## src/rtl/bcd_pkg.sv

```systemverilog
// Shared constants for the serial BCD adder.
// FSM encoding, segment patterns and BCD limits.
package bcd_pkg;

    localparam logic [1:0] ST_IDLE = 2'd0;
    localparam logic [1:0] ST_ADD  = 2'd1;
    localparam logic [1:0] ST_DONE = 2'd2;

    localparam logic [3:0] BCD_MAX = 4'd9;

    // Active-low, segment a is index 0, g is index 6.
    localparam logic [0:6] SEG_BLANK = 7'b1111111;

    localparam logic [0:6] SEG_TABLE [0:9] = '{
        7'b0000001,
        7'b1001111,
        7'b0010010,
        7'b0000110,
        7'b1001100,
        7'b0100100,
        7'b0100000,
        7'b0001111,
        7'b0000000,
        7'b0000100
    };

    function automatic logic [0:6] seg_of(input logic [3:0] d);
        logic [0:6] r;
        r = SEG_BLANK;
        for (int i = 0; i < 10; i++) begin
            if (d == i[3:0]) r = SEG_TABLE[i];
        end
        return r;
    endfunction

endpackage

```

## src/rtl/bcd_serial_adder_bcd_to_7seg.sv

```systemverilog
// Single BCD digit to active-low 7-segment decoder.
// Ports: digit (4-bit BCD in), seg ([0:6] = a..g, blank for >9).
module bcd_to_7seg
    import bcd_pkg::*;
(
    input  logic [3:0] digit,
    output logic [0:6] seg
);

    assign seg = seg_of(digit);

endmodule

```

## src/rtl/bcd_serial_adder.sv

```systemverilog
// Multi-digit BCD adder, one digit per clock, start/busy/done handshake.
// Ports: clk, rst_n, start, a, b, cin -> busy, done, sum, cout, err, hex.
module bcd_serial_adder
    import bcd_pkg::*;
#(
    parameter int DIGITS = 4
) (
    input  logic                    clk,
    input  logic                    rst_n,
    input  logic                    start,
    input  logic [4*DIGITS-1:0]     a,
    input  logic [4*DIGITS-1:0]     b,
    input  logic                    cin,
    output logic                    busy,
    output logic                    done,
    output logic [4*DIGITS-1:0]     sum,
    output logic                    cout,
    output logic                    err,
    output logic [7*(DIGITS+1)-1:0] hex
);

    localparam int IW = (DIGITS > 1) ? $clog2(DIGITS) : 1;
    localparam logic [IW-1:0] LAST = IW'(DIGITS - 1);

    logic [1:0]          state;
    logic [IW-1:0]       idx;
    logic [4*DIGITS-1:0] a_q;
    logic [4*DIGITS-1:0] b_q;
    logic                carry;

    logic                bad;
    logic [3:0]          da;
    logic [3:0]          db;
    logic [4:0]          t;
    logic                gt;
    logic [3:0]          dsum;

    always_comb begin
        bad = 1'b0;
        for (int i = 0; i < DIGITS; i++) begin
            if (a[4*i +: 4] > BCD_MAX || b[4*i +: 4] > BCD_MAX)
                bad = 1'b1;
        end
    end

    always_comb begin
        da   = a_q[4*idx +: 4];
        db   = b_q[4*idx +: 4];
        t    = {1'b0, da} + {1'b0, db} + {4'b0, carry};
        gt   = (t > 5'd9);
        // Adding 6 modulo 16 is the same as subtracting 10 for t in 10..19.
        dsum = gt ? (t[3:0] + 4'd6) : t[3:0];
    end

    always_ff @(posedge clk or negedge rst_n) begin
        if (!rst_n) begin
            state <= ST_IDLE;
            idx   <= '0;
            a_q   <= '0;
            b_q   <= '0;
            carry <= 1'b0;
            sum   <= '0;
            cout  <= 1'b0;
            err   <= 1'b0;
        end else begin
            case (state)
                ST_IDLE: begin
                    if (start) begin
                        a_q   <= a;
                        b_q   <= b;
                        carry <= cin;
                        idx   <= '0;
                        sum   <= '0;
                        cout  <= 1'b0;
                        err   <= bad;
                        state <= bad ? ST_DONE : ST_ADD;
                    end
                end
                ST_ADD: begin
                    sum[4*idx +: 4] <= dsum;
                    carry           <= gt;
                    if (idx == LAST) begin
                        cout  <= gt;
                        state <= ST_DONE;
                    end else begin
                        idx <= idx + 1'b1;
                    end
                end
                ST_DONE: begin
                    state <= ST_IDLE;
                end
                default: begin
                    state <= ST_IDLE;
                end
            endcase
        end
    end

    assign busy = (state != ST_IDLE);
    assign done = (state == ST_DONE);

    // Feeding 4'hF into the decoder blanks the field when err is set.
    for (genvar j = 0; j < DIGITS; j++) begin : g_dig
        logic [3:0] nib;
        logic [0:6] seg;
        assign nib = err ? 4'hF : sum[4*j +: 4];
        bcd_to_7seg u_seg (
            .digit (nib),
            .seg   (seg)
        );
        assign hex[7*j +: 7] = seg;
    end

    logic [3:0] cnib;
    logic [0:6] cseg;
    assign cnib = err ? 4'hF : {3'b000, cout};

    bcd_to_7seg u_cseg (
        .digit (cnib),
        .seg   (cseg)
    );

    assign hex[7*DIGITS +: 7] = cseg;

endmodule

```

## config.mk

```make
export PLATFORM = asap7
export DESIGN_NAME = bcd_serial_adder
export DESIGN_NICKNAME = d
export VERILOG_FILES = /design/src/rtl/bcd_pkg.sv /design/src/rtl/bcd_serial_adder_bcd_to_7seg.sv /design/src/rtl/bcd_serial_adder.sv
export SDC_FILE = /design/constraint.sdc
export NUM_CORES = 1
export LEC_CHECK = 0
export ABC_AREA = 1
export BUFFER_PORTS_ARGS = -buffer_cell BUFx2_ASAP7_75t_R
export CAP_MARGIN = 10
export CORE_UTILIZATION = 25
export CORNER = BC
export DETAILED_ROUTE_END_ITERATION = 10
export PLACE_DENSITY = 0.49
export SLEW_MARGIN = 10
export SYNTH_ARGS = -nofsm -noshare
export SYNTH_HDL_FRONTEND = slang
export SYNTH_SLANG_ARGS = --single-unit
```

## constraint.sdc

```tcl
# times in ps, capacitances in fF
create_clock -name clk -period 500 [get_ports clk]
set_input_delay 50 -clock clk [delete_from_list [all_inputs] [get_ports clk]]
set_output_delay 50 -clock clk [all_outputs]
set_load 0.5 [all_outputs]
```

## asap7_excerpts/config.mk

```make
# Some lines of asap7/config.mk
# A value set with ?= is a default, which the design's own settings replace.
export DONT_USE_CELLS          = *x1p*_ASAP7* *xp*_ASAP7*
export DONT_USE_CELLS          += SDF* ICG*
export MIN_ROUTING_LAYER       ?= M2
export MIN_CLK_ROUTING_LAYER   ?= M4
export MAX_ROUTING_LAYER       ?= M7
```

## asap7_excerpts/tech.lef

```lef
# Some lines of asap7/lef/asap7_tech_1x_201209.lef
LAYER M1
  TYPE ROUTING ;
  DIRECTION VERTICAL ;
  PITCH 0.036 ;
  WIDTH 0.018 ;
END M1
LAYER M2
  TYPE ROUTING ;
  DIRECTION HORIZONTAL ;
  WIDTH 0.018 ;
  PITCH 0.045 0.036 ;
END M2
LAYER M3
  TYPE ROUTING ;
  DIRECTION VERTICAL ;
  PITCH 0.036 ;
  WIDTH 0.018 ;
END M3
LAYER M4
  TYPE ROUTING ;
  DIRECTION HORIZONTAL ;
  PITCH 0.048 ;
  WIDTH 0.024 ;
END M4
LAYER M5
  TYPE ROUTING ;
  DIRECTION VERTICAL ;
  PITCH 0.048 ;
  WIDTH 0.024 ;
END M5
LAYER M6
  TYPE ROUTING ;
  DIRECTION HORIZONTAL ;
  PITCH 0.064 ;
  WIDTH 0.032 ;
END M6
LAYER M7
  TYPE ROUTING ;
  DIRECTION VERTICAL ;
  PITCH 0.064 ;
  WIDTH 0.032 ;
  TYPE ROUTING ;
  DIRECTION VERTICAL ;
END M7
# Some lines of asap7/lef/asap7sc7p5t_28_R_1x_220121a.lef
SITE asap7sc7p5t
  CLASS CORE ;
  SIZE 0.054 BY 0.270 ;
END asap7sc7p5t
```

## asap7_excerpts/setRC.tcl

```tcl
# Some lines of asap7/setRC.tcl
# kohm/um and fF/um, for estimates until the routed wires are extracted.
set_layer_rc -layer M2 -resistance 4.62311E-02 -capacitance 1.84542E-01
set_layer_rc -layer M3 -resistance 3.63251E-02 -capacitance 1.53955E-01
set_layer_rc -layer M4 -resistance 2.03083E-02 -capacitance 1.89434E-01
set_layer_rc -layer M5 -resistance 1.93005E-02 -capacitance 1.71593E-01
set_layer_rc -layer M6 -resistance 1.18619E-02 -capacitance 1.76146E-01
set_layer_rc -layer M7 -resistance 1.25311E-02 -capacitance 1.47030E-01
set_wire_rc -signal -resistance 3.23151E-02 -capacitance 1.73323E-01
set_wire_rc -clock -resistance 5.13971E-02 -capacitance 1.44549E-01
```

## asap7_excerpts/cells.lib

```liberty
/* An excerpt, not the whole library; the values are those that the flow read. It holds, for a
   selection of cell families, the type with the most instances after synthesis of run 1. Some cells
   of the worst setup path after layout of run 1 are included. Delay tables are given for some arcs
   of that path, cut to the rows and columns near its slews and loads. Where several tables fit an
   arc's edges, the slowest sets its delay; tables that set no delay on this path are left out.
   Units and nominal conditions, the same in each file, are given once. Everything else is left out.
   */
/* asap7/lib/NLDM/asap7sc7p5t_AO_RVT_FF_nldm_211120.lib.gz */
library (asap7sc7p5t_AO_RVT_FF_nldm_211120) {
  delay_model : table_lookup;
  capacitive_load_unit (1,ff);
  leakage_power_unit : "1pW";
  time_unit : "1ps";
  voltage_unit : "1V";
  input_threshold_pct_fall : 50;
  input_threshold_pct_rise : 50;
  nom_temperature : 0;
  nom_voltage : 0.77;
  output_threshold_pct_fall : 50;
  output_threshold_pct_rise : 50;
  slew_lower_threshold_pct_fall : 10;
  slew_lower_threshold_pct_rise : 10;
  slew_upper_threshold_pct_fall : 90;
  slew_upper_threshold_pct_rise : 90;
  operating_conditions (PVT_0P77V_0C) {
    process : 1;
    temperature : 0;
    voltage : 0.77;
  }
  lu_table_template (delay_template_7x7_x1) {
    variable_1 : input_net_transition;
    variable_2 : total_output_net_capacitance;
  }
  cell (AO21x1_ASAP7_75t_R) {
    area : 0.08748;
    leakage_power () {
      value : 82.0151;
    }
    pin (Y) {
      direction : output;
      function : "(A1 * A2) + (B)";
    }
    pin (A1) {
      direction : input;
      capacitance : 0.620008;
    }
    pin (A2) {
      direction : input;
      capacitance : 0.634173;
    }
    pin (B) {
      direction : input;
      capacitance : 0.634463;
    }
  }
  cell (AOI221x1_ASAP7_75t_R) {
    area : 0.20412;
    pin (Y) {
      direction : output;
      function : "(!A1 * !B1 * !C) + (!A1 * !B2 * !C) + (!A2 * !B1 * !C) + (!A2 * !B2 * !C)";
      timing () {
        related_pin : "B2";
        timing_sense : negative_unate;
        timing_type : combinational;
        when : "(A1 * !A2 * B1 * !C)";
        cell_fall (delay_template_7x7_x1) {
          index_1 ("20, 40, 80");
          index_2 ("1.44, 2.88, 5.76");
          values ( \
            "15.9375, 21.9005, 33.4932", \
            "18.9991, 25.5331, 37.5434", \
            "23.6714, 31.2558, 44.7553" \
          );
        }
      }
    }
    pin (A1) {
      direction : input;
      capacitance : 0.975663;
    }
    pin (A2) {
      direction : input;
      capacitance : 0.929709;
    }
    pin (B1) {
      direction : input;
      capacitance : 0.978058;
    }
    pin (B2) {
      direction : input;
      capacitance : 0.937198;
    }
    pin (C) {
      direction : input;
      capacitance : 0.953341;
    }
  }
}
/* asap7/lib/NLDM/asap7sc7p5t_INVBUF_RVT_FF_nldm_220122.lib.gz */
library (asap7sc7p5t_INVBUF_RVT_FF_nldm_211120) {
  lu_table_template (delay_template_7x7_x1) {
    variable_1 : input_net_transition;
    variable_2 : total_output_net_capacitance;
  }
  cell (BUFx3_ASAP7_75t_R) {
    area : 0.08748;
    pin (Y) {
      direction : output;
      function : "A";
      timing () {
        related_pin : "A";
        timing_sense : positive_unate;
        timing_type : combinational;
        cell_rise (delay_template_7x7_x1) {
          index_1 ("10, 20");
          index_2 ("11.52, 23.04");
          values ( \
            "22.9715, 33.2555", \
            "25.6585, 35.9459" \
          );
        }
      }
    }
    pin (A) {
      direction : input;
      capacitance : 0.693513;
    }
  }
  cell (INVx1_ASAP7_75t_R) {
    area : 0.04374;
    leakage_power () {
      value : 32.6162;
    }
    pin (Y) {
      direction : output;
      function : "!A";
    }
    pin (A) {
      direction : input;
      capacitance : 0.683716;
    }
  }
}
/* asap7/lib/NLDM/asap7sc7p5t_OA_RVT_FF_nldm_211120.lib.gz */
library (asap7sc7p5t_OA_RVT_FF_nldm_211120) {
  lu_table_template (delay_template_7x7_x1) {
    variable_1 : input_net_transition;
    variable_2 : total_output_net_capacitance;
  }
  cell (OAI21x1_ASAP7_75t_R) {
    area : 0.11664;
    pin (Y) {
      direction : output;
      function : "(!A1 * !A2) + (!B)";
      timing () {
        related_pin : "A1";
        timing_sense : negative_unate;
        timing_type : combinational;
        cell_rise (delay_template_7x7_x1) {
          index_1 ("20, 40, 80, 160");
          index_2 ("0.72, 1.44, 2.88, 5.76, 11.52");
          values ( \
            "11.6419, 13.9745, 17.9575, 25.3339, 39.8842", \
            "15.0582, 18.0923, 23.2044, 31.831, 46.4458", \
            "19.9028, 23.8258, 30.5066, 41.588, 58.9753", \
            "27.3357, 32.2726, 40.6349, 55.1452, 78.124" \
          );
        }
      }
    }
    pin (A1) {
      direction : input;
      capacitance : 1.23921;
    }
    pin (A2) {
      direction : input;
      capacitance : 1.07892;
    }
    pin (B) {
      direction : input;
      capacitance : 1.37889;
    }
  }
}
/* asap7/lib/NLDM/asap7sc7p5t_SIMPLE_RVT_FF_nldm_211120.lib.gz */
library (asap7sc7p5t_SIMPLE_RVT_FF_nldm_250407) {
  lu_table_template (delay_template_7x7) {
    variable_1 : input_net_transition;
    variable_2 : total_output_net_capacitance;
  }
  cell (NAND2x1_ASAP7_75t_R) {
    area : 0.08748;
    cell_leakage_power : 73.0228;
    leakage_power () {
      value : 73.0228;
    }
    pin (Y) {
      direction : output;
      function : "(!A) + (!B)";
    }
    pin (A) {
      direction : input;
      capacitance : 1.07898;
    }
    pin (B) {
      direction : input;
      capacitance : 1.08055;
    }
  }
  cell (NOR2x1_ASAP7_75t_R) {
    area : 0.08748;
    cell_leakage_power : 45.8729;
    leakage_power () {
      value : 45.8729;
    }
    pin (Y) {
      direction : output;
      function : "(!A * !B)";
      timing () {
        related_pin : "B";
        timing_sense : negative_unate;
        timing_type : combinational;
        cell_rise (delay_template_7x7) {
          index_1 ("20, 40, 80");
          index_2 ("2.88, 5.76, 11.52");
          values ( \
            "16.3684, 23.8618, 38.6546", \
            "20.9371, 30.0901, 45.1159", \
            "27.0275, 39.0425, 57.5385" \
          );
        }
      }
    }
    pin (A) {
      direction : input;
      capacitance : 1.08944;
    }
    pin (B) {
      direction : input;
      capacitance : 1.10419;
    }
  }
  cell (XOR2x2_ASAP7_75t_R) {
    area : 0.16038;
    pin (Y) {
      direction : output;
      function : "(A * !B) + (!A * B)";
      timing () {
        related_pin : "A";
        timing_sense : non_unate;
        timing_type : combinational;
        cell_fall (delay_template_7x7) {
          index_1 ("20, 40, 80");
          index_2 ("2.88, 5.76, 11.52");
          values ( \
            "26.0325, 30.2648, 37.6291", \
            "31.5017, 35.8033, 43.1942", \
            "39.239, 43.6695, 51.2201" \
          );
        }
      }
    }
    pin (A) {
      direction : input;
      capacitance : 0.995826;
    }
    pin (B) {
      direction : input;
      capacitance : 1.08174;
    }
  }
}
/* asap7/lib/NLDM/asap7sc7p5t_SEQ_RVT_FF_nldm_220123.lib */
library (asap7sc7p5t_SEQ_RVT_FF_nldm_220123) {
  cell (DFFASRHQNx1_ASAP7_75t_R) {
    area : 0.37908;
    leakage_power () {
      value : 190.671;
    }
    pin (QN) {
      direction : output;
      function : "IQN";
    }
    pin (CLK) {
      direction : input;
      capacitance : 0.503152;
    }
    pin (D) {
      direction : input;
      capacitance : 0.623429;
    }
    pin (RESETN) {
      direction : input;
      capacitance : 0.802909;
    }
    pin (SETN) {
      direction : input;
      capacitance : 1.16446;
    }
    ff (IQN,IQNN) {
      clear : "!SETN";
      clocked_on : "CLK";
      next_state : "!D";
      preset : "!RESETN";
    }
  }
}
```

After elaboration in Yosys (flattened, before gate mapping)
Index checks and enable logic that the tools add are counted.

Flip-flop bits (word level): 55. Input bits: 36. Logic and storage cells: 169.

Add/sub/neg operators: 5. Magnitude comparators: 9. Equality and inequality tests: 51. Shift operators: 4. Muxes and demuxes: 75. Reduce and logical (&&, ||, !) cells: 17.

Operators by type and width (number): $mux 7 (50); $eq 4x3->1 const B (20); $eq 4x2->1 const B (10); $eq 4x4->1 const B (10); $neg 4->34 (1); $shift 4x34->16 const A (1); $shiftx 4x34->16 (1); $gt 4x4->1 const B (8); $pmux 16 s2 (1); $shiftx 16x5->4 (2); $mux 4 (6); $eq 4x1->1 const B (5); $logic_not 4->1 (5); $bwmux 16 (1); $mux 16 (1); $mux 2 (5); $pmux 2 s2 (2); $mux 1 (7); $ne 2x2->1 const B (3); $reduce_and 2->1 (3); $reduce_and 3->1 (2); $add 4x4->5 (1); $add 5x1->5 (1); $gt 5x4->1 const B (1); 8 further kinds (14).

Depth between registers and ports, before layout
Gate-level depths: netlist of run 1.

Depth in word-level cells: 12. Gate-level depth with buffers: 16. Gate-level depth less buffers: 13.

Cells and area by module
Synthesis of run 1 repeated with hierarchy kept, for this count alone.

Cell total of the unflattened synthesis: 488. Area total of the unflattened synthesis: 61.775 um^2.

By module, submodules not included: bcd_serial_adder (times used 1, cells an instance 338, area each 46.612 um^2, seq. area each 20.849 um^2); bcd_to_7seg (times used 5, cells an instance 30, area each 3.033 um^2, seq. area each 0.000 um^2).

Worst setup path before layout of run 1
OpenSTA, ideal clock, no wires.

Path kind: register -> register. Start: register idx[0]. End: register sum[5]. Arrival: 361.6 ps. Required time: 484.7 ps. Path slack: 123.0 ps. Cell stages (with the launch flop): 15. Path buffers: 3. Period minus slack after synthesis: 377.0 ps. Cell sequence: DFFASRHQNx1 BUFx6f BUFx6f BUFx2 NAND2x1 OA211x2 AOI221x1 FAx1 INVx1 OAI21x1 AO21x1 FAx1 OAI21x1 XOR2x2 OAI21x1.

Cells in the longest elaborated chain, start to end: 8. Elaborated cells on any way between the ends: 12. Classes of those cells: add/sub: 4; order compare: 1; shift: 4; mux: 3.

RTL lines: start: declaration (line bcd_serial_adder.sv:26) `logic [IW-1:0] idx;`; start signal: assignment (line bcd_serial_adder.sv:86) `idx <= idx + 1'b1;`; $shiftx 16x5->4 (on tied branches) (line bcd_serial_adder.sv:47, bcd_serial_adder.sv:48); $add 4x4->5 (line bcd_serial_adder.sv:49) `t = {1'b0, da} + {1'b0, db} + {4'b0, carry};`; $add 5x1->5 (line bcd_serial_adder.sv:49); $add 4x3->4 / $gt 5x4->1 (equally long branches) (line bcd_serial_adder.sv:52, bcd_serial_adder.sv:50); $mux 4 (line bcd_serial_adder.sv:52) `dsum = gt ? (t[3:0] + 4'd6) : t[3:0];`; $shiftx 4x34->16 (line bcd_serial_adder.sv:80) `sum[4*idx +: 4] <= dsum;`; $bwmux 16 * (line bcd_serial_adder.sv:80); $pmux 16 s2 * (line bcd_serial_adder.sv:66) `case (state)`; end signal: indexed assignment (line bcd_serial_adder.sv:80); end: declaration (line bcd_serial_adder.sv:16) `output logic [4*DIGITS-1:0] sum,`.

Mark *: on every way between the ends. The rest lies on a longest branch, timed or not. A chain may end at the register's enable or synchronous reset.

Final worst setup path of run 1
Start: register idx[1]. End: register sum[13].

The elaborated chain is that of the path after synthesis.

Use of the excerpt's cells after synthesis of run 1
Cells by type: INVx1 (number 68, area of all instances 2.974 um^2); DFFASRHQNx1 (number 55, area of all instances 20.849 um^2); NOR2x1 (number 51, area of all instances 4.461 um^2); AO21x1 (number 45, area of all instances 3.937 um^2); NAND2x1 (number 41, area of all instances 3.587 um^2); OAI21x1 (number 30, area of all instances 3.499 um^2); AOI221x1 (number 4, area of all instances 0.816 um^2); XOR2x2 (number 2, area of all instances 0.321 um^2); types not in the excerpt (23) (number 130, area of all instances 13.676 um^2); all cells (number 426, area of all instances 54.121 um^2).

Worst setup path after layout of run 1, arc by arc
Loads are pin plus wire capacitance. Wire resistance can move a delay away from a plain table lookup.

Path kind: register -> register. Clock arrival at the launching flip-flop: 42.6 ps.

Arc by arc: DFFASRHQNx1 (arc CLK -> QN, edges rise -> rise, wire delay to the input 0.0 ps, input transition 20.6 ps, output load 0.71 fF, cell delay 41.2 ps, arrival at the output 83.8 ps); BUFx3 (arc A -> Y, edges rise -> rise, wire delay to the input 0.0 ps, input transition 13.0 ps, output load 13.88 fF, cell delay 25.5 ps, arrival at the output 109.3 ps); INVx1 (arc A -> Y, edges rise -> fall, wire delay to the input 0.3 ps, input transition 32.0 ps, output load 6.80 fF, cell delay 27.0 ps, arrival at the output 136.6 ps); NOR2x1 (arc B -> Y, edges fall -> rise, wire delay to the input 0.8 ps, input transition 40.1 ps, output load 8.11 fF, cell delay 35.9 ps, arrival at the output 173.3 ps); AOI221x1 (arc B2 -> Y, edges rise -> fall, wire delay to the input 0.6 ps, input transition 58.6 ps, output load 2.52 fF, cell delay 26.4 ps, arrival at the output 200.3 ps); FAx1 (arc B -> CON, edges fall -> rise, wire delay to the input 0.3 ps, input transition 37.1 ps, output load 0.83 fF, cell delay 24.5 ps, arrival at the output 225.0 ps); INVx1 (arc A -> Y, edges rise -> fall, wire delay to the input 0.1 ps, input transition 30.7 ps, output load 4.36 fF, cell delay 20.5 ps, arrival at the output 245.6 ps); OAI21x1 (arc A1 -> Y, edges fall -> rise, wire delay to the input 0.2 ps, input transition 28.7 ps, output load 0.73 fF, cell delay 13.2 ps, arrival at the output 259.0 ps); AO21x1 (arc A1 -> Y, edges rise -> rise, wire delay to the input 0.1 ps, input transition 15.2 ps, output load 1.73 fF, cell delay 17.0 ps, arrival at the output 276.0 ps); FAx1 (arc CI -> SN, edges rise -> fall, wire delay to the input 0.1 ps, input transition 13.7 ps, output load 4.90 fF, cell delay 79.7 ps, arrival at the output 355.9 ps); OAI21x1 (arc A1 -> Y, edges fall -> rise, wire delay to the input 0.4 ps, input transition 99.5 ps, output load 3.52 fF, cell delay 35.5 ps, arrival at the output 391.8 ps); XOR2x2 (arc A -> Y, edges rise -> fall, wire delay to the input 0.4 ps, input transition 44.3 ps, output load 4.74 fF, cell delay 34.8 ps, arrival at the output 427.0 ps); OAI21x1 (arc A2 -> Y, edges fall -> rise, wire delay to the input 0.6 ps, input transition 18.4 ps, output load 0.71 fF, cell delay 10.3 ps, arrival at the output 437.9 ps).

Arrival: 438.0 ps. Required time: 530.9 ps. Path slack: 92.9 ps.

==> run_results.csv, run 1 <==
group,metric,value,unit
synth,synth.distinct_cells,31,
finish,area_growth,20.2,%
clocking,cts_sinks,55,
power,p_leak,0.0356,µW
sta,min_period,407,ps
clocking,worstSkewPairLatency,45,ps
clocking,cts_setup_buffers,0,
run,cap_violations,0,
floorplan,dieHeight,16.7,µm
finish,stdcell_count,663,
drt,m2_length,518,µm
synth,synth_cells,426,
floorplan,coreArea,213,µm²
sta,final.period_utilization,0.814,
grt,gr-total-overflow,0,
grt,grt_pass1_wl,1.98,mm
clocking,cts_made_buffers,5,
finish,antennaDiodeCount,0,
sta,setup_tns,0,ps
sta,clock_skew,3.51,ps
clocking,ctsResizeCount,0,
setup_path,endpoint_kind,"flip-flop",
sta,max_freq,2460,MHz
sta,final_hold_viol_count,0,
floorplan,ios,91,
placed_design,io_buffers,89,
synth,synthTopCellsByCount,"INVx1 (68), DFFASRHQNx1 (55), NOR2x1 (51)",
floorplan,die_w,16.7,µm
drt,vias,4039,
grt,grt_max_degree,70,
synth,synth_top_area_cell,"DFFASRHQNx1",
synth,synth_warnings,1,
synth,seq_area_frac_synth,0.385,
drt,m3WireLength,569,µm
drt,routed_wl,1.23,mm
placed_design,dp.cells,657,
setup_path,cp.required,531,ps
grt,grt_use_total,0.0538,
floorplan,fp-row-count,54,
synth,syn_area,54.1,µm²
sta,tightest_slew,266,ps
clocking,cts_tree,"done",
synth,synth_top_cell_area_share,0.385,
finish,fin_nets,595,
clocking,clk_path_buf_depth,2,
power,power_density,6670,nW/µm²
drt,wl_per_cell,1.86,µm
sta,drv_slew,0,
sta,max_slew_margin,0.169,
synth,yosys-top-cells-area,"DFFASRHQNx1 (39%), NOR2x1 (8.2%), AO21x1 (7.3%), NAND2x1 (6.6%), OAI21x1 (6.5%)",
clocking,cts_root_buf,"BUFx4",
clocking,cts_hold_buf,0,
setup_path,crit_arrival,438,ps
drt,wl_m4,106,µm
floorplan,initial_core_util,0.254,
placed_design,place_congestion,0.550,
setup_path,crit_type,"reg2reg",
setup_path,worstSetupStartpointType,"flip-flop",
synth,ys_ff_latch,55,
outcome,status,"completed",
synth,async_flop_share,1.00,
drt,drt-pass1-iter-count,3,
floorplan,die_area,279,µm²
synth,avgSynthCellArea,0.127,µm²
placed_design,dpl.hpwl,1.02,mm
synth,synth_ff_type,"DFFASRHQNx1",
power,peakVddDrop,2.33,mV
drt,drtIter0Drc,50,
clocking,clk_pin_slew_worst_paths,22,ps
clocking,htree_levels,2,
drt,ant_nets,0,
grt,grt_pass1_vias,3840,
drt,vias_per_cell,6.09,
finish,drive_gt1_frac,0.274,
sta,final-setup-viol-count,0,
hold_path,hold_path_class,"in2reg",
synth,synth_most_common_cell,"INVx1",
drt,remaining_drc_errors,0,
sta,rsz0062_at_grt,"no",
setup_path,crit_fanout,13,
==> cell usage in the layout, fill, tap and decap left out, drive strengths merged <==
master,count
AND2,10
AND3,25
AND4,1
AND5,1
AO21,45
AO22,2
AO221,2
AO32,3
AOI21,9
AOI22,3
AOI221,4
BUF,97
DFFASRHQN,55
FA,3
INV,69
NAND2,47
NOR2,53
OA21,17
OA211,15
OAI21,30
OAI22,1
OR2,1
OR3,1
OR4,1
OR5,2
TIEHI,56
XOR2,2
==> path summary, 6_finish.rpt <==
kind / from / end / slack (ps) / depth (start not counted)
min in group asynchronous: rst_n / a_q[4] / 42 / 1
hold / removal: b[4] / b_q[4] / 15 / 2
max in group asynchronous: rst_n / sum[9] / 424 / 1
setup / recovery: idx[1] / sum[13] / 93 / 12
setup reg to reg: idx[1] / sum[13] / 93 / 12
hold reg to reg: a_q[7] / a_q[7] / 54 / 2
==> flip-flops by register name, summed over array words and instances (netlist names) <==
signal	count
a_q	16
b_q	16
sum	16
idx	2
state	2
carry	1
cout	1
err	1
==> power by group <==
part / total, µW / leakage, µW / internal (µW) / switching (µW)
registers: 163 / 0.00604 / 144 / 19.0
logic: 196 / 0.0291 / 77.9 / 118
clock network: 75.3 / 0.000424 / 26.9 / 48.4
total: 434 / 0.0356 / 248 / 186
==> per-stage QoR <==
stage / util / setup WS (ps) / hold WS (ps) / cell area, µm² / power [µW]
2_1_floorplan: - / 123 / 33.1 / 56.5 / 332
3_3_place_gp: 0.302 / 104 / 53.4 / 64.5 / 363
3_5_place_dp: 0.302 / 94.9 / 53.3 / 64.5 / 364
4_1_cts: 0.305 / 92.6 / 15.4 / 65.0 / 439
5_1_grt: 0.305 / 72.4 / 12.6 / 65.0 / 454
6_report: 0.305 / 92.9 / 15.2 / 65.0 / 434
==> layout make-up <==
class,instances,area (µm²)
clock buffers,6,0.583
well taps,108,3.15
multi-input cells,278,28.2
tie cells,56,2.45
fillers,1040,148
repair buffers,91,6.66
flip-flops and latches,55,20.8
inverters,69,3.12
==> kinds of logic (layout without fill, tap and decap cells) <==
family	count (synthesis)	in the layout	share of synthesized area
AO/OA/AOI/OAI	131	131	0.264
XOR/XNOR	2	2	0.00593
adder cells (fa/ha/maj)	3	3	0.0113
buffers and inverters	92	166	0.0927
flip-flops	55	55	0.385
other	1	56	0.000808
AND/OR/NAND/NOR	142	142	0.240
==> metal layers <==
layer,global-route usage,up-vias,part of all wire
M1,-,1589,-
M2,0.130,2214,0.42
M3,0.102,204,0.46
M4,0.0180,32,0.086
M5,0.0132,0,0.030
M6,0,0,0
M7,0,-,0
==> worst max-delay path, cell delays in order, from the launching register on <==
cell and delay (ps):
DFFASRHQNx1 41, BUFx3 26, INVx1 27, NOR2x1 36, AOI221x1 26, FAx1 24, INVx1 21, OAI21x1 13
AO21x1 17, FAx1 80, OAI21x1 35, XOR2x2 35, OAI21x1 10
(Power assumes the default switching activity.)
==> inputs of run 2 (changes only) <==
==> constraint.sdc (replaced) <==
# times in ps, capacitances in fF
create_clock -name clk -period 380 [get_ports clk]
set_input_delay 38 -clock clk [delete_from_list [all_inputs] [get_ports clk]]
set_output_delay 38 -clock clk [all_outputs]
set_load 0.5 [all_outputs]
==> run 2 against run 1 <==
Sequential share of layout area is 0.68 points lower. Setup slack worse by 58 ps. Sequential cell count stayed put. Sequential power is 31% higher. Die area stayed put. Critical path type unchanged.
==> run_results.csv, run 2 (synthesis gave the netlist of run 1 again) <==
group,metric,value,unit
outcome,status,"completed",
power,p_leak,0.0366,µW
clocking,worstSkewPairLatency,46,ps
clocking,cts_root_buf,"BUFx4",
drt,remaining_drc_errors,0,
finish,area_growth,22.8,%
finish,fin_nets,609,
placed_design,dpl.hpwl,1.00,mm
setup_path,cp.required,413,ps
placed_design,io_buffers,89,
setup_path,reg2reg_from,"idx[0]",
drt,ant_nets,0,
floorplan,coreArea,213,µm²
floorplan,ios,91,
drt,drtIter0Drc,68,
drt,drt-pass1-iter-count,4,
clocking,htree_levels,2,
clocking,clk_path_buf_depth,2,
drt,wl_per_cell,1.79,µm
grt,grt_pass1_vias,3780,
run,cap_violations,0,
floorplan,die_area,279,µm²
setup_path,worstSetupStartpointType,"flip-flop",
placed_design,dpl_cell_area,64.7,µm²
grt,grt_max_degree,56,
floorplan,fp-row-count,54,
drt,vias,4011,
sta,final_hold_viol_count,0,
clocking,cts_made_buffers,5,
sta,min_period,345,ps
setup_path,crit_type,"reg2reg",
sta,final.period_utilization,0.907,
grt,grt_pass1_wl,1.97,mm
sta,max_freq,2900,MHz
floorplan,dieHeight,16.7,µm
drt,routed_wl,1.22,mm
floorplan,die_w,16.7,µm
clocking,cts_tree,"done",
hold_path,hold_path_depth,2,
floorplan,initial_core_util,0.254,
finish,design_area,66.5,µm²
setup_path,r2r_slack,35,ps
finish,final_cell_mix,"BUFx2 (100), INVx1 (68), TIEHIx1 (56)",
finish,drive_gt1_frac,0.294,
finish,final_common_cell,"BUFx2",
sta,clock_skew,3.45,ps
hold_path,hold_path_class,"in2reg",
hold_path,min_to,"a_q[1]",
power,power_density,9040,nW/µm²
setup_path,crit_fanout,11,
grt,gr-total-overflow,0,
sta,setup_tns,0,ps
sta,rsz0062_at_grt,"no",
sta,tightest_slew,192,ps
finish,antennaDiodeCount,0,
sta,final-setup-viol-count,0,
grt,grt_use_total,0.0542,
setup_path,r2r_end,"sum[6]",
drt,vias_per_cell,5.91,
finish,fillerInstances,1073,
setup_path,crit_arrival,378,ps
setup_path,r2r_cells,10,
sta,drv_slew,0,
hold_path,holdCritStartpoint,"a[1]",
clocking,clk_pin_slew_worst_paths,23,ps
power,peakVddDrop,2.52,mV
sta,max_slew_margin,0.400,
finish,reg_top3,"a_q (16), b_q (16), sum (16)",
setup_path,endpoint_kind,"flip-flop",
clocking,cts_sinks,55,
placed_design,place_congestion,0.560,
==> run 2: changes by cell type in the layout (fill, tap and decap cells not counted) <==
| cell | previous run | this run |
|---|---|---|
| BUFx3 | 2 | 4 |
| INVx5 | 0 | 1 |
| BUFx2 | 90 | 100 |
| INVx4 | 0 | 1 |
| BUFx6f | 0 | 1 |
| BUFx8 | 0 | 1 |
==> run 2: final cells by class <==
type | instances | area [µm²] | area share
multi-input cells | 278 | 28.2 | 0.425
flip-flops and latches | 55 | 20.8 | 0.314
repair buffers | 105 | 7.79 | 0.117
well taps | 108 | 3.15 | 0.0474
inverters | 69 | 3.12 | 0.0470
tie cells | 56 | 2.45 | 0.0369
clock buffers | 6 | 0.685 | 0.0103
clock inverters | 2 | 0.190 | 0.00285
==> run 2: report_power, final <==
| group | internal (µW) | switching, µW |
|---|---|---|
| registers | 189 | 25.0 |
| clock network | 47.7 | 74.9 |
| logic | 106 | 158 |
==> run 2: metal layers <==
layer,track usage,wire [µm],up-vias
M3,0.0980,549,185
M2,0.129,514,2173
M4,0.0243,109,33
M6,0,0,0
M7,0,0,-
M5,0.0153,41,0
M1,-,-,1620
==> run 2: worst max-delay path, cell delays in order, from the launching register on <==
cell and delay [ps]:
DFFASRHQNx1 71, AND2x2 35, AOI221x1 24, FAx1 23, INVx1 20, FAx1 66, AOI21x1 30, OAI21x1 17
NAND2x1 13, NAND2x1 17, OAI21x1 12
==> run 2: timing repair <==
| action | CTS | global route |
|---|---|---|
| resized for setup | 0 | 0 |
| hold buffers | 0 | 11 |
| hold endpoints to repair | 0 | 11 |
| setup buffers | 0 | 1 |
| setup endpoints to repair | 0 | 8 |
==> run 2: through the flow <==
step	hold WS, ps	power (µW)	utilization	setup WS (ps)	std cells
after global placement	52.8	478	0.303	9.50	659
after CTS	0.597	601	0.307	1.80	667
after detailed placement	52.8	480	0.303	5.10	659
final	3.13	601	0.311	35.2	679
after floorplan	21.1	437	-	3.04	481
after global routing	0.0370	630	0.311	19.5	679
==> run 2: worst max-delay path by stage <==
| stage | start | to | slack, ps | cells after the start |
|---|---|---|---|---|
| finish | idx[0] | sum[6] | 35 | 10 |
| global route | idx[1] | sum[6] | 19 | 11 |
| CTS | idx[0] | sum[13] | 2 | 10 |
| detailed placement | idx[0] | sum[9] | 5 | 10 |
| global placement | idx[0] | sum[13] | 9 | 10 |
| floorplan | idx[0] | sum[5] | 3 | 14 |
==> inputs of run 3 (changes only) <==
--- a/config.mk
+++ b/config.mk
@@ -11,8 +11,10 @@
 export CORE_UTILIZATION = 25
 export CORNER = BC
 export DETAILED_ROUTE_END_ITERATION = 10
-export PLACE_DENSITY = 0.49
+export PLACE_DENSITY = 0.48
 export SLEW_MARGIN = 10
 export SYNTH_ARGS = -nofsm -noshare
 export SYNTH_HDL_FRONTEND = slang
+export SYNTH_HIERARCHICAL = 1
+export SYNTH_MINIMUM_KEEP_SIZE = 0
 export SYNTH_SLANG_ARGS = --single-unit
==> constraint.sdc (replaced) <==
# times in ps, capacitances in fF
create_clock -name clk -period 430 [get_ports clk]
set_input_delay 43 -clock clk [delete_from_list [all_inputs] [get_ports clk]]
set_output_delay 43 -clock clk [all_outputs]
set_load 0.5 [all_outputs]
==> run 3 against run 2 <==
Die area is 12% higher. Final cell count is 9.3% higher. Highest routed layer unchanged. Total power is 24% higher.
==> run_results.csv, run 3 <==
group,metric,value,unit
drt,vias_per_cell,5.83,
finish,antennaDiodeCount,0,
drt,routed_wl,1.32,mm
floorplan,initial_core_util,0.256,
power,p_leak,0.0384,µW
placed_design,dpl_cell_area,72.9,µm²
floorplan,coreArea,241,µm²
drt,wl_per_cell,1.78,µm
floorplan,die_area,314,µm²
power,peakVddDrop,2.50,mV
synth,ys_ff_latch,55,
floorplan,ios,91,
synth,yosys-top-cells-area,"DFFASRHQNx1 (34%), NOR2x1 (11%), NAND2x1 (10%), OAI21x1 (9.3%), AO21x1 (6.5%)",
sta,final-setup-viol-count,0,
finish,design_area,74.1,µm²
clocking,clk_path_buf_depth,2,
power,power_density,10000,nW/µm²
clocking,ctsResizeCount,0,
setup_path,crit_fanout,15,
clocking,cts_tree,"done",
finish,drive_gt1_frac,0.269,
drt,vias,4323,
synth,avgSynthCellArea,0.127,µm²
synth,synth_most_common_cell,"NOR2x1",
setup_path,crit_arrival,418,ps
synth,synth_warnings,37,
synth,synth_cells,488,
floorplan,die_w,17.7,µm
floorplan,fp-row-count,57,
placed_design,io_buffers,90,
setup_path,cp_cell_sequence,"BUFx3 > NAND2x1 > OA211x2 > AOI221x1 > OA21x2 > AOI21x1 > FAx1 > OAI21x1 > XOR2x2 > OAI21x1",
outcome,status,"completed",
grt,use_m3,0.0973,
synth,async_flop_share,1.00,
synth,syn_area,61.8,µm²
sta,min_period,386,ps
clocking,worstSkewPairLatency,46,ps
clocking,cts_root_buf,"BUFx4",
clocking,htree_levels,2,
synth,synth_top_area_cell,"DFFASRHQNx1",
drt,ant_nets,0,
synth,synth_top_cell_area_share,0.338,
finish,fillerInstances,1215,
sta,setup_tns,0,ps
synth,synth.distinct_cells,33,
grt,grt_max_degree,56,
hold_path,hold_path_class,"in2reg",
sta,max_slew_margin,0.388,
grt,grt_util_m4,0.0159,
grt,use_m2,0.128,
setup_path,cp_common_cell,"OAI21x1",
setup_path,worstSetupStartpointType,"flip-flop",
finish,final_common_cell,"BUFx2",
sta,clock_skew,3.32,ps
clocking,cts_sinks,55,
setup_path,slowest_delay,81,ps
run,cap_violations,0,
sta,rsz0062_at_grt,"no",
clocking,clk_pin_slew_worst_paths,23,ps
grt,gr-total-overflow,0,
setup_path,endpoint_kind,"flip-flop",
sta,final_hold_viol_count,0,
sta,max_freq,2590,MHz
placed_design,dpl.hpwl,1.10,mm
sta,tightest_slew,196,ps
setup_path,cp.required,462,ps
synth,synth_ff_type,"DFFASRHQNx1",
finish,area_growth,19.9,%
drt,remaining_drc_errors,0,
grt,grt_pass1_wl,2.16,mm
power,p_total,744,µW
clocking,cts_made_buffers,5,
setup_path,crit_type,"reg2reg",
drt,drtIter0Drc,112,
setup_path,slowest_stage,"FAx1",
clocking,cts_setup_buffers,0,
placed_design,place_congestion,0.562,
grt,grt_use_total,0.0520,
clocking,cts_hold_buf,0,
finish,final_core_util,0.307,
finish,final_cell_mix,"BUFx2 (90), NOR2x1 (79), NAND2x1 (74)",
synth,synthTopCellsByCount,"NOR2x1 (79), NAND2x1 (74), INVx1 (62)",
sta,drv_slew,0,
sta,final.period_utilization,0.898,
finish,fin_nets,666,
grt,grt_pass1_vias,4168,
synth,seq_area_frac_synth,0.338,
grt,top_usage_layer,"M2",
floorplan,dieHeight,17.7,µm
finish,reg_top3,"a_q (16), b_q (16), sum (16)",
drt,drt-pass1-iter-count,3,
==> run 3: cell count changes after synthesis, moves of 8 or more <==
| cell | change |
|---|---|
| NOR2x1 | +28 |
| OAI21x1 | +19 |
| INVx4 | +10 |
| OA211x2 | -9 |
| OA21x2 | -10 |
| NAND2x1 | +33 |
| AND3x1 | -17 |
| BUFx2 | -8 |
==> run 3: worst paths after layout <==
check / start / endpoint / slack (ps) / cells after the start
min in group asynchronous: rst_n / a_q[12] / 30 / 1
worst min register to register: state[0] / state[1] / 44 / 1
worst min-delay path: a[4] / a_q[4] / 7 / 2
worst max-delay path: idx[0] / sum[5] / 44 / 10
worst max register to register: idx[0] / sum[5] / 44 / 10
max in group asynchronous: rst_n / err / 361 / 1
==> run 3: stage by stage <==
step | instances | setup slack [ps] | hold slack, ps
floorplan | 542 | 49.1 | 26.1
global placement | 734 | 57.0 | 43.7
detailed placement | 734 | 49.6 | 44.3
CTS | 742 | 45.9 | 6.31
global route | 742 | 26.2 | 4.68
finish | 742 | 44.0 | 7.38
==> run 3: area by class of cell <==
cell class / count / area, µm² / area share
multi-input cells: 338 / 35.3 / 0.476
flip-flops and latches: 55 / 20.8 / 0.281
repair buffers: 94 / 6.91 / 0.0933
inverters: 78 / 4.10 / 0.0553
well taps: 114 / 3.32 / 0.0449
tie cells: 55 / 2.41 / 0.0325
clock buffers: 8 / 1.21 / 0.0163
==> run 3: per-layer routing <==
metal / vias to the layer above / part of all wire / routed length (µm)
M1: 1764 / - / -
M7: - / 0 / 0
M3: 173 / 0.46 / 610
M4: 38 / 0.067 / 88
M6: 0 / 0 / 0
M2: 2348 / 0.44 / 581
M5: 0 / 0.032 / 42
==> run 3: cells by family after synthesis <==
logic type | count (synthesis) | synth area share
AOI/OAI and AO/OA | 130 | 0.232
xor gates and xnor gates | 2 | 0.00519
adders and majority gates | 3 | 0.00991
buffers and inverters | 94 | 0.0909
DFF | 55 | 0.338
other | 1 | 0.000708
and+or+nand+nor | 203 | 0.324
==> run 3: critical path, delay by kind of cell, from the launching register on <==
kind	cells	cell delay [ps]
compound gates	6	125
xor+xnor	1	35
fa+ha+maj	1	81
simple gates	1	16
flops	1	70
buf+inv	1	39
==> run 3: where the power goes <==
part	switching [µW]	internal [µW]
Clock	62.5	75.1
Combinational	247	166
Sequential	26.1	168
Total	336	409
